===== config.mk =====
export PLATFORM = asap7
export DESIGN_NAME = pedal_sensor_cond
export DESIGN_NICKNAME = d
export VERILOG_FILES = /design/src/rtl/pedal_sensor_cond.sv
export SDC_FILE = /design/constraint.sdc
export NUM_CORES = 1
export LEC_CHECK = 0
export ABC_AREA = 1
export ABC_CLOCK_PERIOD_IN_PS = 775
export BUFFER_PORTS_ARGS = -buffer_cell BUFx3_ASAP7_75t_R
export CAP_MARGIN = 20
export CORE_UTILIZATION = 55
export CORNER = WC
export CTS_BUF_LIST = BUFx8_ASAP7_75t_R
export CTS_CLUSTER_DIAMETER = 5
export CTS_CLUSTER_SIZE = 14
export DETAILED_ROUTE_END_ITERATION = 10
export GPL_TIMING_DRIVEN = 0
export PLACE_DENSITY = 0.8
export SETUP_SLACK_MARGIN = 20.0
export SLEW_MARGIN = 10
export SYNTH_ARGS = -nofsm -noshare
export SYNTH_HDL_FRONTEND = slang
export SYNTH_SLANG_ARGS = --single-unit
export TNS_END_PERCENT = 30

===== constraint.sdc =====
# times in ps, capacitances in fF
create_clock -name clk -period 775 [get_ports clk]
set_input_delay 77.5 -clock clk [delete_from_list [all_inputs] [get_ports clk]]
set_output_delay 77.5 -clock clk [all_outputs]
set_load 10 [all_outputs]

===== src/rtl/pedal_sensor_cond.sv =====
// rtl/pedal_sensor_cond.sv - crank cadence debounce/window count and exponential torque average
module pedal_sensor_cond #(
    parameter bit FAST_SIM = 1'b0
) (
    input  logic        clk,
    input  logic        rst_n,
    input  logic        cadence_raw,
    input  logic [11:0] torque,
    input  logic        torque_vld,
    output logic [11:0] avg_torque,
    output logic [4:0]  cadence,
    output logic        not_pedaling
);

    localparam int WIN_W = FAST_SIM ? 12 : 22;
    localparam logic [WIN_W-1:0] WIN_INC = {{(WIN_W-1){1'b0}}, 1'b1};

    logic             sync0_q, sync1_q;
    logic             cad_filt_q, cad_filt_d;
    logic [3:0]       db_cnt_q, db_cnt_d;
    logic [4:0]       edge_cnt_q, edge_cnt_d;
    logic [WIN_W-1:0] win_cnt_q, win_cnt_d;
    logic [4:0]       cadence_q, cadence_d;
    logic             not_ped_q, not_ped_d;
    logic [16:0]      accum_q, accum_d;

    logic             mismatch, db_done, rise, win_tc;
    logic [4:0]       edge_inc;

    always_comb begin
        mismatch   = sync1_q ^ cad_filt_q;
        db_done    = mismatch && (db_cnt_q == 4'hF);
        cad_filt_d = db_done ? sync1_q : cad_filt_q;
        db_cnt_d   = (mismatch && !db_done) ? db_cnt_q + 4'd1 : 4'd0;
        rise       = db_done && sync1_q;
        edge_inc   = (rise && (edge_cnt_q != 5'd31)) ? edge_cnt_q + 5'd1 : edge_cnt_q;

        // An edge landing on terminal count is folded into the closing window only.
        win_tc     = &win_cnt_q;
        win_cnt_d  = win_cnt_q + WIN_INC;
        edge_cnt_d = win_tc ? 5'd0 : edge_inc;
        cadence_d  = win_tc ? edge_inc : cadence_q;
        not_ped_d  = win_tc ? (edge_inc < 5'd2) : not_ped_q;

        accum_d = accum_q;
        if (torque_vld) begin
            accum_d = accum_q - {5'd0, accum_q[16:5]} + {5'd0, torque};
        end
    end

    always_ff @(posedge clk or negedge rst_n) begin
        if (!rst_n) begin
            sync0_q    <= 1'b0;
            sync1_q    <= 1'b0;
            cad_filt_q <= 1'b0;
            db_cnt_q   <= 4'd0;
            edge_cnt_q <= 5'd0;
            win_cnt_q  <= '0;
            cadence_q  <= 5'd0;
            not_ped_q  <= 1'b1;
            accum_q    <= 17'd0;
        end else begin
            sync0_q    <= cadence_raw;
            sync1_q    <= sync0_q;
            cad_filt_q <= cad_filt_d;
            db_cnt_q   <= db_cnt_d;
            edge_cnt_q <= edge_cnt_d;
            win_cnt_q  <= win_cnt_d;
            cadence_q  <= cadence_d;
            not_ped_q  <= not_ped_d;
            accum_q    <= accum_d;
        end
    end

    assign avg_torque   = accum_q[16:5];
    assign cadence      = cadence_q;
    assign not_pedaling = not_ped_q;

endmodule


# ---- Yosys cells after proc, flatten, opt, wreduce, memory -nomap -nowiden
# Index checks and enable logic that the tools add are counted.
dict set report totals {
  regBits 57
  latchBits 0
  mem_bits_rw 0
  mem_bits_ro 0
  input_bits 16
  out_inout_bits 18
  word_cells 27
  memories 0
}
dict set report op_classes {
  add_sub_neg 5
  n_mul 0
  div 0
  n_lt_le_gt_ge 1
  n_eq_ne 2
  shifts 0
  mux 3
  bitwise_logic 1
  n_reduce_logical 6
}
# cell n
set op_table {}
lappend op_table {{22-bit by 1-bit adder with 22-bit output, second input constant} 1}
lappend op_table {{22-bit AND reduction} 1}
lappend op_table {{17-bit by 12-bit adder with 17-bit output} 1}
lappend op_table {{17-bit by 12-bit subtractor with 17-bit output} 1}
lappend op_table {{5-bit two-way mux} 2}
lappend op_table {{5-bit by 1-bit adder with 5-bit output, second input constant} 1}
lappend op_table {{5-bit by 2-bit < comparator with 1-bit output, second input constant} 1}
lappend op_table {{5-bit inequality test, second input constant} 1}
lappend op_table {{4-bit by 1-bit adder with 4-bit output, second input constant} 1}
lappend op_table {{4-bit equality test, second input constant} 1}
lappend op_table {{1-bit logical AND} 4}
lappend op_table {{4-bit two-way mux} 1}
lappend op_table {{1-bit zero test} 1}
lappend op_table {{1-bit XOR} 1}

# ---- Logic depth before layout (Yosys ltp)
# Gate-level depths: netlist of run 1.
dict set report logic_depth {
  word_depth 6
  ltp_mapped 11
  ltp_nobuf 11
}

# ---- Worst setup path before layout of run 1
# No wires, ideal clock.
dict set report synth_path {
  kind {register -> register}
  startpoint {register accum_q[6]}
  endpoint {register accum_q[14]}
  arrival_time_ps 566.0
  path_slack_ps 171.8
  stages_incl_launch_ff 12
  n_path_buf 0
  period_less_slack_ps 603.2
  cell_sequence {DFFASRHQNx1 > INVx1 > FAx1 > INVx1 > FAx1 > AND3x1 > OAI21x1 > OAI21x1 > INVx1 > OAI21x1 > XOR2x2 > AOI21x1}
}
dict set report synth_between {
  elab_chain_cells 2
}
# element line
set synth_rtl {}
lappend synth_rtl {{from (decl)} 25} ;# logic [16:0] accum_q, accum_d;
lappend synth_rtl {{from (signal assigned)} 71} ;# accum_q <= accum_d;
lappend synth_rtl {{17-bit by 12-bit subtractor with 17-bit output} 47} ;# accum_d = accum_q - {5'd0, accum_q[16:5]} + {5'd0, torque};
lappend synth_rtl {{17-bit by 12-bit adder with 17-bit output} 47}
# No other way between the ends.
# A chain may end at the register's enable or synchronous reset.

# ---- Worst setup path in the final report of run 1
# Same ends and word-level chain as after synthesis.

==> run metrics, run 1 <==
status complete, no violations; peak supply drop 2.791 mV; share of cells above drive strength 1 29.47%; total number of yosys warnings 1; setup TNS 0 ps; Nets approximately 550; Req. time, crit path 818 ps; Detailed Route WL a little under 900 µm; die height 12.23 µm; post-synthesis cell area 57.55 µm²; clock latency on the worst-skew pair 75 ps; Die X 12.23 µm; Worst Max-Slew Pin Slew roughly 160 ps; hold_buf cts 1; Final Hold Violating Endpoints 0; PortBufs 32; Clock Power Share between 10% and 20%; part of the cycle the worst path needs 83.82%; RSZ-0062 raised after global routing false; Final min period around 650 ps; sequential cell area 21.61 µm²; Multi-input gate area 30.92 µm²; clock slew at reported path FFs roughly 20 ps; number of global-route vias before repair roughly 3,500; DRT iter0 DRCs 73; nature of the critical path endpoint flip-flop; sw frac a little under half; final setup margin 125.4 ps; gr usage total between 7 and 8%; final setup violating endpoints 0; Rows 37; Core Footprint 101.4 µm²; PwrDens ~8200 nW/µm²; starting density of the core 56.74%; Cell Area, Placed 64.95 µm²; maximum clock frequency 1539 MHz; first-pass GRT wire length 1542 µm; sequential fraction of the synthesis area a little under two fifths; register share of total power 14.7%; Max Cap Violations 0; fillcell total 547; leakage 677.5 nW; Post-Syn Instances 418; Slew Viols, Final 0; post-CTS setup buffer count 0; synth-to-layout area growth 17.89%; post-synthesis register bit count 57; type of origin of the critical path flip-flop; HP Class in -> async; largest net degree at the start of global routing 58; GRT Residual Overflow 0; Min Hold Slack 24.61 ps; gpl congestion 0.5368; Comb pwr share 74.0%; CTS tree built; CTS resizes 0; syn_area_per_cell 0.1377 µm²; Residual DRC 0; reported net switching power ~260 µW; cell area after layout 67.84 µm²; Internal 297.6 µW; Clock Skew around 4.1 ps; total power between 500 and 600 µW; clk buf depth 2; top-level port count 34; vias after detailed routing approximately 3,500; CTS Buf Count 9; number of diodes 0; Worst EP arrival 693 ps; relative slew slack 49.86%; Via density about 5.9; Clock Sinks 57; Final HPWL DP between 600 and 700 µm; Crit Path Class reg -> reg; DR pass1 iterations 2; DR WL/cell 1.460 µm; library cells used by synthesis 36; Crit Path Max Fanout 3; clock root cell BUFx8; dpl ws 123.8 ps; antenna-violating nets left 0; Die Footprint ~150 µm²; # H-tree levels 3
[cells by family after synthesis]
| logic type | Yosys count | synth area share (%) |
|---|---|---|
| xor gates and xnor gates | 48 | 13.38 |
| AOI/OAI and AO/OA | 78 | 14.72 |
| DFF | 57 | 37.55 |
| other | 1 | 0.07601 |
| adders and majority gates | 13 | 4.484 |
| and+or+nand+nor | 125 | 21.16 |
| buffers and inverters | 96 | 8.639 |
[power by group through the flow]
stage	sequential, mW	clock, mW	combinational, mW
4_1_cts	0.0820	0.0641	0.414
2_1_floorplan	0.0812	0	0.372
3_5_place_dp	0.0830	0	0.412
3_3_place_gp	0.0826	0	0.409
6_report	0.0820	0.0630	0.413
5_1_grt	0.0831	0.0667	0.434
[stage by stage]
stage                     std cells  util (%)
after floorplan                 474         -
after global placement          580     64.05
after detailed placement        580     64.05
after CTS                       597     66.25
after global routing            600     66.89
final                           600     66.89
[worst paths after layout]
check,startpoint,slack [ps],cells after the start,end
max in group asynchronous,rst_n,633,4,accum_q[14]$_DFFE_PN0P_
min in group clk,cadence_raw,28,2,sync0_q$_DFF_PN0_
hold reg to reg,sync0_q$_DFF_PN0_,70,1,sync1_q$_DFF_PN0_
setup / recovery,accum_q[6]$_DFFE_PN0P_,125,11,accum_q[14]$_DFFE_PN0P_
setup reg to reg,accum_q[6]$_DFFE_PN0P_,125,11,accum_q[14]$_DFFE_PN0P_
hold / removal,rst_n,25,2,edge_cnt_q[1]$_DFF_PN0_
[routing by layer]
layer / wire [µm] / vias up / global-route usage, %
M4: 67 / 25 / 3.635
M6: 0 / 0 / 0
M2: 311 / 1966 / 15.45
M5: 21 / 0 / 1.962
M3: 476 / 136 / 17.58
M1: - / 1394 / -
M7: 0 / - / 0
[cell type report]
type,count,area share [%]
tap,74,3.181
buffer,17,2.128
sequential,57,31.85
timing repair buffer,36,5.201
tie,57,3.675
inverter,79,5.201
clock inverter,6,0.6018
multi-input combinational,264,45.58
clock buffer,10,2.579
[cell usage after synthesis]
library cell  instances  area [µm²]
AOI21x1              19       2.216
AND5x1                1      0.1166
TIEHIx1               1     0.04374
OR4x1                 2      0.2041
DFFASRHQNx1          57       21.61
OR2x6                 1      0.1750
MAJx2                 1      0.1312
BUFx2                15       1.094
AO21x1               20       1.750
OAI22x1               2      0.2916
NOR3x1                1      0.1604
AND4x1                3      0.3062
OA21x2                8      0.8165
OR3x1                 1     0.08748
XOR2x2               40       6.415
AO22x1                1      0.1312
BUFx12f               1      0.2624
BUFx3                 1     0.08748
OR2x2                 4      0.3499
OA211x2               1      0.1166
AND3x1                3      0.2624
INVx1                77       3.368
AND4x2                1      0.1166
NAND2x1              36       3.149
NAND3x1               5      0.8019
INVx5                 1      0.1021
FAx1                 12       2.449
AND3x4                1      0.2041
NAND2x2               2      0.2916
NOR2x2                2      0.2916
AND2x2               12       1.050
NOR2x1               46       4.024
XNOR2x2               8       1.283
AND2x4                4      0.5832
INVx2                 1     0.05832
OAI21x1              27       3.149
[registers in the layout, indices dropped and copies added (netlist names)]
register,cells
win_cnt_q,22
db_cnt_q,4
edge_cnt_q,5
cad_filt_q,1
sync0_q,1
accum_q,17
sync1_q,1
not_pedaling,1
cadence,5
[critical path: stages (launching register included)]
cell and delay, ps:
DFFASRHQNx1 115, INVx1 45, FAx1 124, INVx1 47, FAx1 52, AND3x1 59, OAI21x1 30, OAI21x1 39
INVx1 23, OAI21x1 21, XOR2x2 44, AOI21x1 17
[layout by cell type (no fill, tap or decap)]
master	netlist	layout
AND2x2	12	12
AND2x4	4	4
AND3x1	3	3
AND3x4	1	1
AND4x1	3	3
AND4x2	1	1
AND5x1	1	1
AO21x1	20	20
AO22x1	1	1
AOI21x1	19	19
BUFx12f	1	2
BUFx16f	0	1
BUFx2	15	17
BUFx3	1	33
BUFx8	0	10
DFFASRHQNx1	57	57
FAx1	12	12
INVx1	77	78
INVx2	1	3
INVx3	0	1
INVx4	0	2
INVx5	1	1
MAJx2	1	1
NAND2x1	36	36
NAND2x2	2	2
NAND3x1	5	5
NOR2x1	46	46
NOR2x2	2	2
NOR3x1	1	1
OA211x2	1	1
OA21x2	8	8
OAI21x1	27	27
OAI22x1	2	2
OR2x2	4	4
OR2x6	1	1
OR3x1	1	1
OR4x1	2	2
TIEHIx1	1	57
XNOR2x2	8	8
XOR2x2	40	40
(Power assumes the default switching activity.)
==> inputs of run 2 (changes only) <==
--- a/config.mk
+++ b/config.mk
@@ -6,7 +6,7 @@
 export NUM_CORES = 1
 export LEC_CHECK = 0
 export ABC_AREA = 1
-export ABC_CLOCK_PERIOD_IN_PS = 775
+export ABC_CLOCK_PERIOD_IN_PS = 610
 export BUFFER_PORTS_ARGS = -buffer_cell BUFx3_ASAP7_75t_R
 export CAP_MARGIN = 20
 export CORE_UTILIZATION = 55
==> constraint.sdc (replaced) <==
# times in ps, capacitances in fF
create_clock -name clk -period 610 [get_ports clk]
set_input_delay 61 -clock clk [delete_from_list [all_inputs] [get_ports clk]]
set_output_delay 61 -clock clk [all_outputs]
set_load 10 [all_outputs]
==> run 2 against run 1 <==
Die area unchanged. Worst setup slack lost 96 ps. Largest power group unchanged. Maximum frequency rose by 12%. Sequential power grew 26%. Clock-buffer cell count unchanged. Sequential share of layout area down 0.43 points. Clock skew rose by 0.98 ps. Power increased by 33%. Register-to-register slack got worse by 96 ps. Utilization rose by 0.91 points.
==> run metrics, run 2 (same netlist as run 1, synthesis figures left out) <==
status complete, no violations; Rows 37 (unchanged); maximum clock frequency 1723 MHz (+12%); FF-to-FF path depth 11 (unchanged); relative slew slack 16.71% (-33 points); Inst Count DP 580 (unchanged); fillcell total 564 (+3.1%); vias after detailed routing 3,588 (+1.9%); Clock Skew 5.107 ps (+0.9781 ps); share of cells above drive strength 1 32.78% (+3.3 points); final setup violating endpoints 0 (unchanged); Worst EP arrival 625 ps (-68 ps); gr usage total 7.919% (-0.026 points); clock root cell BUFx8; clk buf depth 2 (unchanged); DR WL/cell 1.469 µm (+0.62%); type of origin of the critical path flip-flop; Top reg by flops win_cnt_q; peak supply drop 4.040 mV (+45%); Slew Viols, Final 0 (unchanged); die height 12.23 µm (unchanged); clock latency on the worst-skew pair 75 ps (about the same); # H-tree levels 3 (unchanged); number of global-route vias before repair 3,588 (+2.0%); Worst Max-Slew Pin Slew 266.5 ps (+106.1 ps); Hold Crit Depth 2; leakage 689.0 nW (+1.7%); gpl congestion 0.5221 (-2.7%); Final Hold Violating Endpoints 0 (unchanged); first-pass GRT wire length 1546 µm (+0.26%); Residual DRC 0 (unchanged); Die Footprint 149.5 µm² (unchanged); Req. time, crit path 654 ps (-164 ps); Largest regs win_cnt_q: 22 flops, accum_q: 17 flops; top-level port count 34 (unchanged); nature of the critical path endpoint flip-flop; Core Footprint 101.4 µm² (unchanged); synth-to-layout area growth 19.48%; commonest cells after routing, fill and taps aside INVx1, DFFASRHQNx1, TIEHIx1; Min Hold Slack 9.825 ps (-14.79 ps); Crit Path Class reg -> reg; largest net degree at the start of global routing 58 (unchanged); Layout Cells excl Fill 614 (+2.3%); HP Class in -> reg; PwrDens 10,810 nW/µm² (+31%); GRT Residual Overflow 0 (unchanged); Max Cap Violations 0 (unchanged); CTS Buf Count 9 (unchanged); DRT iter0 DRCs 48 (-34%); DR pass1 iterations 3 (+1); Via density 5.844 (-0.42%); Final min period 580.4 ps (-69.17 ps); total power 743.6 µW (+33%); PortBufs 32 (unchanged); Die X 12.23 µm (unchanged); clock slew at reported path FFs 23 ps (+2 ps); part of the cycle the worst path needs 95.15% (+11 points); commonest non-fill, non-tap cell in the layout INVx1; Detailed Route WL 902 µm (+3.0%); Clock Sinks 57 (unchanged); number of diodes 0 (unchanged); CTS tree built; starting density of the core 56.74% (unchanged); max reg flops 22 (unchanged); Crit Path Max Fanout 4 (+1); RSZ-0062 raised after global routing true; antenna-violating nets left 0 (unchanged); Final HPWL DP 704.4 µm (+2.5%); Nets 563 (+2.6%)
run 2: cell count changes in the layout (fill, tap and decap cells not counted), sizes merged:
cell  delta
BUF     +14
run 2: path summary, 6_finish.rpt:
check / startpoint / endpoint / slack [ps]
setup / recovery: accum_q[15]$_DFFE_PN0P_ / accum_q[13]$_DFFE_PN0P_ / 30
hold / removal: cadence_raw / sync0_q$_DFF_PN0_ / 10
setup reg to reg: accum_q[15]$_DFFE_PN0P_ / accum_q[13]$_DFFE_PN0P_ / 30
hold reg to reg: sync0_q$_DFF_PN0_ / sync1_q$_DFF_PN0_ / 68
max in group asynchronous: rst_n / not_pedaling$_DFFE_PN1P_ / 452
min in group asynchronous: rst_n / db_cnt_q[0]$_DFF_PN0_ / 31
run 2: layout make-up:
cell class	count	area [µm²]	share of cell area (%)
clock buffer	10	1.750	2.545
buffer	17	1.443	2.099
multi-input combinational	264	30.92	44.97
sequential	57	21.61	31.42
tap	74	2.158	3.138
tie	57	2.493	3.626
clock inverter	6	0.5103	0.7422
timing repair buffer	50	4.243	6.170
inverter	79	3.630	5.280
run 2: critical path: stages (launching register included):
cell and delay [ps]:
DFFASRHQNx1 111, INVx2 32, FAx1 137, BUFx3 54
NAND2x1 24, AO21x1 42, NOR2x1 22, AOI21x1 23
NAND2x1 18, AOI21x1 22, XOR2x2 45, OAI21x1 17
run 2: timing repair:
item | 4_1_cts | 5_1_grt
setup buffers | 10 | 7
hold endpoints to repair | 1 | 0
pin swaps | 9 | 3
resized for setup | 3 | 3
setup endpoints to repair | 8 | 6
gates cloned | 0 | 0
hold buffers | 1 | 0
run 2: per-layer routing:
metal / wire length, µm / vias up / global-route usage (%)
M3: 496 / 130 / 17.74
M1: - / 1422 / -
M5: 23 / 0 / 2.239
M6: 0 / 0 / 0
M2: 319 / 2008 / 15.92
M7: 0 / - / 0
M4: 62 / 28 / 2.486
run 2: power breakdown:
group / leakage (nW) / internal, mW / switching [mW]
registers: 120 / 0.0861 / 0.0171
clock network: 41.1 / 0.0471 / 0.0366
logic: 528 / 0.268 / 0.288
run 2: through the flow:
step           util, %  instance area, µm²  setup WS (ps)  setup TNS (ps)
6_report         67.80               68.76          29.58               0
5_1_grt          67.80               68.76          9.433               0
4_1_cts          67.21               68.16          20.25               0
3_5_place_dp     64.06               64.97         -20.84          -93.55
3_3_place_gp     64.06               64.97         -17.21          -67.32
2_1_floorplan        -               60.01          23.26               0
==> inputs of run 3 (changes only) <==
--- a/config.mk
+++ b/config.mk
@@ -5,18 +5,17 @@
 export SDC_FILE = /design/constraint.sdc
 export NUM_CORES = 1
 export LEC_CHECK = 0
-export ABC_AREA = 1
 export ABC_CLOCK_PERIOD_IN_PS = 610
 export BUFFER_PORTS_ARGS = -buffer_cell BUFx3_ASAP7_75t_R
 export CAP_MARGIN = 20
-export CORE_UTILIZATION = 55
+export CORE_UTILIZATION = 62
 export CORNER = WC
 export CTS_BUF_LIST = BUFx8_ASAP7_75t_R
 export CTS_CLUSTER_DIAMETER = 5
 export CTS_CLUSTER_SIZE = 14
 export DETAILED_ROUTE_END_ITERATION = 10
 export GPL_TIMING_DRIVEN = 0
-export PLACE_DENSITY = 0.8
+export PLACE_DENSITY = 0.88
 export SETUP_SLACK_MARGIN = 20.0
 export SLEW_MARGIN = 10
 export SYNTH_ARGS = -nofsm -noshare
==> run 3 against run 2 <==
The flow now finishes with violations (setup timing). Die area down 15%. Combinational power is 4.5% higher. Non-clock buffer count grew 33. Flip-flop and latch count is the same. Worst hold slack got worse by 6.5 ps. Global-route usage rose by 3.1 points. Routed wire length increased by 20%. Critical path type unchanged. Largest cell class unchanged.
==> run metrics, run 3 <==
status complete, but fails checks; violations in the final reports setup timing; Post-Syn Instances 360 (-14%); DR WL/cell 1.875 µm (+28%); Clock Skew 4.109 ps (-0.9974 ps); Die Footprint 127.5 µm² (-15%); antenna-violating nets left 0 (unchanged); starting density of the core 63.14% (+6.4 points); Final Hold Violating Endpoints 0 (unchanged); HP Class in -> async; M3 WL 592 µm (+19%); leakage 708.2 nW (+2.8%); Final HPWL DP 641.9 µm (-8.9%); routed wl M4 119 µm (+92%); clk buf depth 2 (unchanged); Worst EP arrival 706 ps (+81 ps); final setup violating endpoints 11 (+11); post-synth top area cell DFFASRHQNx1; synth-to-layout area growth 25.96%; RSZ-0062 raised after global routing true; commonest cells after routing, fill and taps aside DFFASRHQNx1, TIEHIx1, BUFx3; DRT iter0 DRCs 95 (+98%); peak supply drop 4.696 mV (+16%); Final min period 637.2 ps (+56.82 ps); post-synth top area share 40.37% (+2.8 points); CP most frequent cell BUFx3; Residual DRC 0 (unchanged); Worst Max-Slew Pin Slew 149.4 ps (-117.1 ps); CTS tree built; Crit Path Class reg -> reg; clock root cell BUFx8; DR pass1 iterations 4 (+1); share of cells above drive strength 1 48.53% (+16 points); syn_area_per_cell 0.1487 µm² (+8.0%); post-synthesis register bit count 57 (unchanged); maximum clock frequency 1569 MHz (-8.9%); # H-tree levels 3 (unchanged); GRT Residual Overflow 0 (unchanged); DRT M2 WL 339 µm (+6.3%); Via density 6.577 (+13%); post-synthesis cell area 53.52 µm² (-7.0%); Detailed Route WL 1082 µm (+20%); FF-to-FF path depth 10 (-1); CTS Buf Count 9 (unchanged); largest net degree at the start of global routing 58 (unchanged); Slew Viols, Final 0 (unchanged); Max stage delay cell, worst path FAx1; Clock Sinks 57 (unchanged); Req. time, crit path 679 ps (+24 ps); clock slew at reported path FFs 22 ps (about the same); Core Footprint 84.77 µm² (-16%); Largest regs win_cnt_q: 22 flops, accum_q: 17 flops; first-pass GRT wire length 1745 µm (+13%); Rows 34 (-8.1%); Crit Path Max Fanout 3 (-1); part of the cycle the worst path needs 104.5% (+9.3 points); synth cell count leaders DFFASRHQNx1, INVx1, XOR2x2; nature of the critical path endpoint flip-flop; CP bufs+invs 3 (+1); total number of yosys warnings 1 (unchanged); clock latency on the worst-skew pair 75 ps (about the same); Area contributors post-synth DFFASRHQNx1, XOR2x2, AND2x2; Top reg by flops win_cnt_q; max reg flops 22 (unchanged); library cells used by synthesis 38 (+5.6%); relative slew slack 53.30% (+37 points); top-level port count 34 (unchanged); total power 766.7 µW (+3.1%); top-count cell post-synth DFFASRHQNx1; Nets 532 (-5.5%); WP depth 10 (-1); setup TNS -144.6 ps (-144.6 ps); die height 11.29 µm (-7.7%); ys flop type DFFASRHQNx1; PortBufs 32 (unchanged); sequential fraction of the synthesis area 40.37% (+2.8 points); vias after detailed routing 3,795 (+5.8%); PwrDens 11,370 nW/µm² (+5.2%); Top Family by Delay on Critical Path compound AO/OA/AOI/OAI gates; number of global-route vias before repair 3,588 (unchanged); gpl congestion 0.5269 (+0.92%); gr usage total 11.02% (+3.1 points); CP max stage delay 107 ps (-30 ps); Async SR Flop Fraction 100.0% (unchanged); number of diodes 0 (unchanged); critical-path cell list BUFx3 -> FAx1 -> BUFx3 -> XOR2x2 -> AND2x2 -> AO21x1 -> AO221x1 -> OR4x1 -> OA211x2 -> BUFx2; Die X 11.29 µm (-7.7%); final setup margin -27.23 ps (-56.82 ps); Max Cap Violations 0 (unchanged); type of origin of the critical path flip-flop
run 3: cell types whose count changed in the layout (fill, tap and decap cells not counted), moves of 8 or more:
| cell | previous run | this run |
|---|---|---|
| AOI21x1 | 19 | 3 |
| BUFx3 | 42 | 50 |
| AND2x2 | 12 | 33 |
| INVx1 | 70 | 34 |
| NOR2x1 | 46 | 9 |
| OA21x2 | 8 | 16 |
| BUFx2 | 24 | 45 |
| NAND2x1 | 36 | 13 |
| OR3x1 | 1 | 13 |
| OAI21x1 | 27 | 10 |
run 3: cell families after synthesis:
family / share of synthesized area [%]
AND/OR/NAND/NOR: 18.06
other: 0.08172
adder cells (fa/ha/maj): 6.293
flip-flops: 40.37
buffers and inverters: 6.429
AO/OA/AOI/OAI: 15.58
XOR/XNOR: 13.18
run 3: layer usage:
layer	vias to the layer above	GRT usage, %	share of wire (%)
M6	0	0	0
M1	1393	-	-
M2	2064	23.17	31
M5	0	3.619	2.8
M7	-	0	0
M3	304	24.02	55
M4	34	2.809	11
run 3: layout make-up:
cell class                 count  area (µm²)
sequential                    57       21.61
tap                           68       1.983
inverter                      40       1.895
tie                           57       2.493
fill                         340       17.35
buffer                        22       1.779
clock inverter                 6      0.5103
clock buffer                  10       1.750
timing repair buffer          78       6.955
multi-input combinational    239       28.45
run 3: report_power, final:
group / internal [mW] / switching (mW)
clock network: 0.0471 / 0.0369
registers: 0.0871 / 0.0147
logic: 0.319 / 0.261
total: 0.453 / 0.313
run 3: worst paths after layout:
path | start | endpoint | slack, ps
worst max-delay path | accum_q[8]$_DFFE_PN0P_ | accum_q[13]$_DFFE_PN0P_ | -27
worst min-delay path | rst_n | accum_q[16]$_DFFE_PN0P_ | 3
worst max register to register | accum_q[8]$_DFFE_PN0P_ | accum_q[13]$_DFFE_PN0P_ | -27
worst min register to register | sync0_q$_DFF_PN0_ | sync1_q$_DFF_PN0_ | 74
max in group asynchronous | rst_n | win_cnt_q[9]$_DFF_PN0_ | 486
min in group clk | cadence_raw | sync0_q$_DFF_PN0_ | 12
run 3: timing repair:
item | in CTS | in global routing
setup endpoints to repair | 23 | 18
gates cloned | 0 | 0
resized for setup | 13 | 0
setup buffers | 38 | 4
pin swaps | 29 | 9
hold endpoints to repair | 1 | 7
hold buffers | 1 | 1
run 3: stage by stage:
stage	util [%]	hold slack (ps)	cell area, µm²	setup WS, ps	std cells
5_1_grt	79.53	2.044	67.42	-35.19	577
4_1_cts	78.35	11.91	66.41	-18.02	570
6_report	79.53	3.328	67.42	-27.23	577
3_5_place_dp	71.74	65.88	60.81	-98.45	516
3_3_place_gp	71.74	65.83	60.81	-86.20	516
2_1_floorplan	-	18.16	56.03	-47.90	416
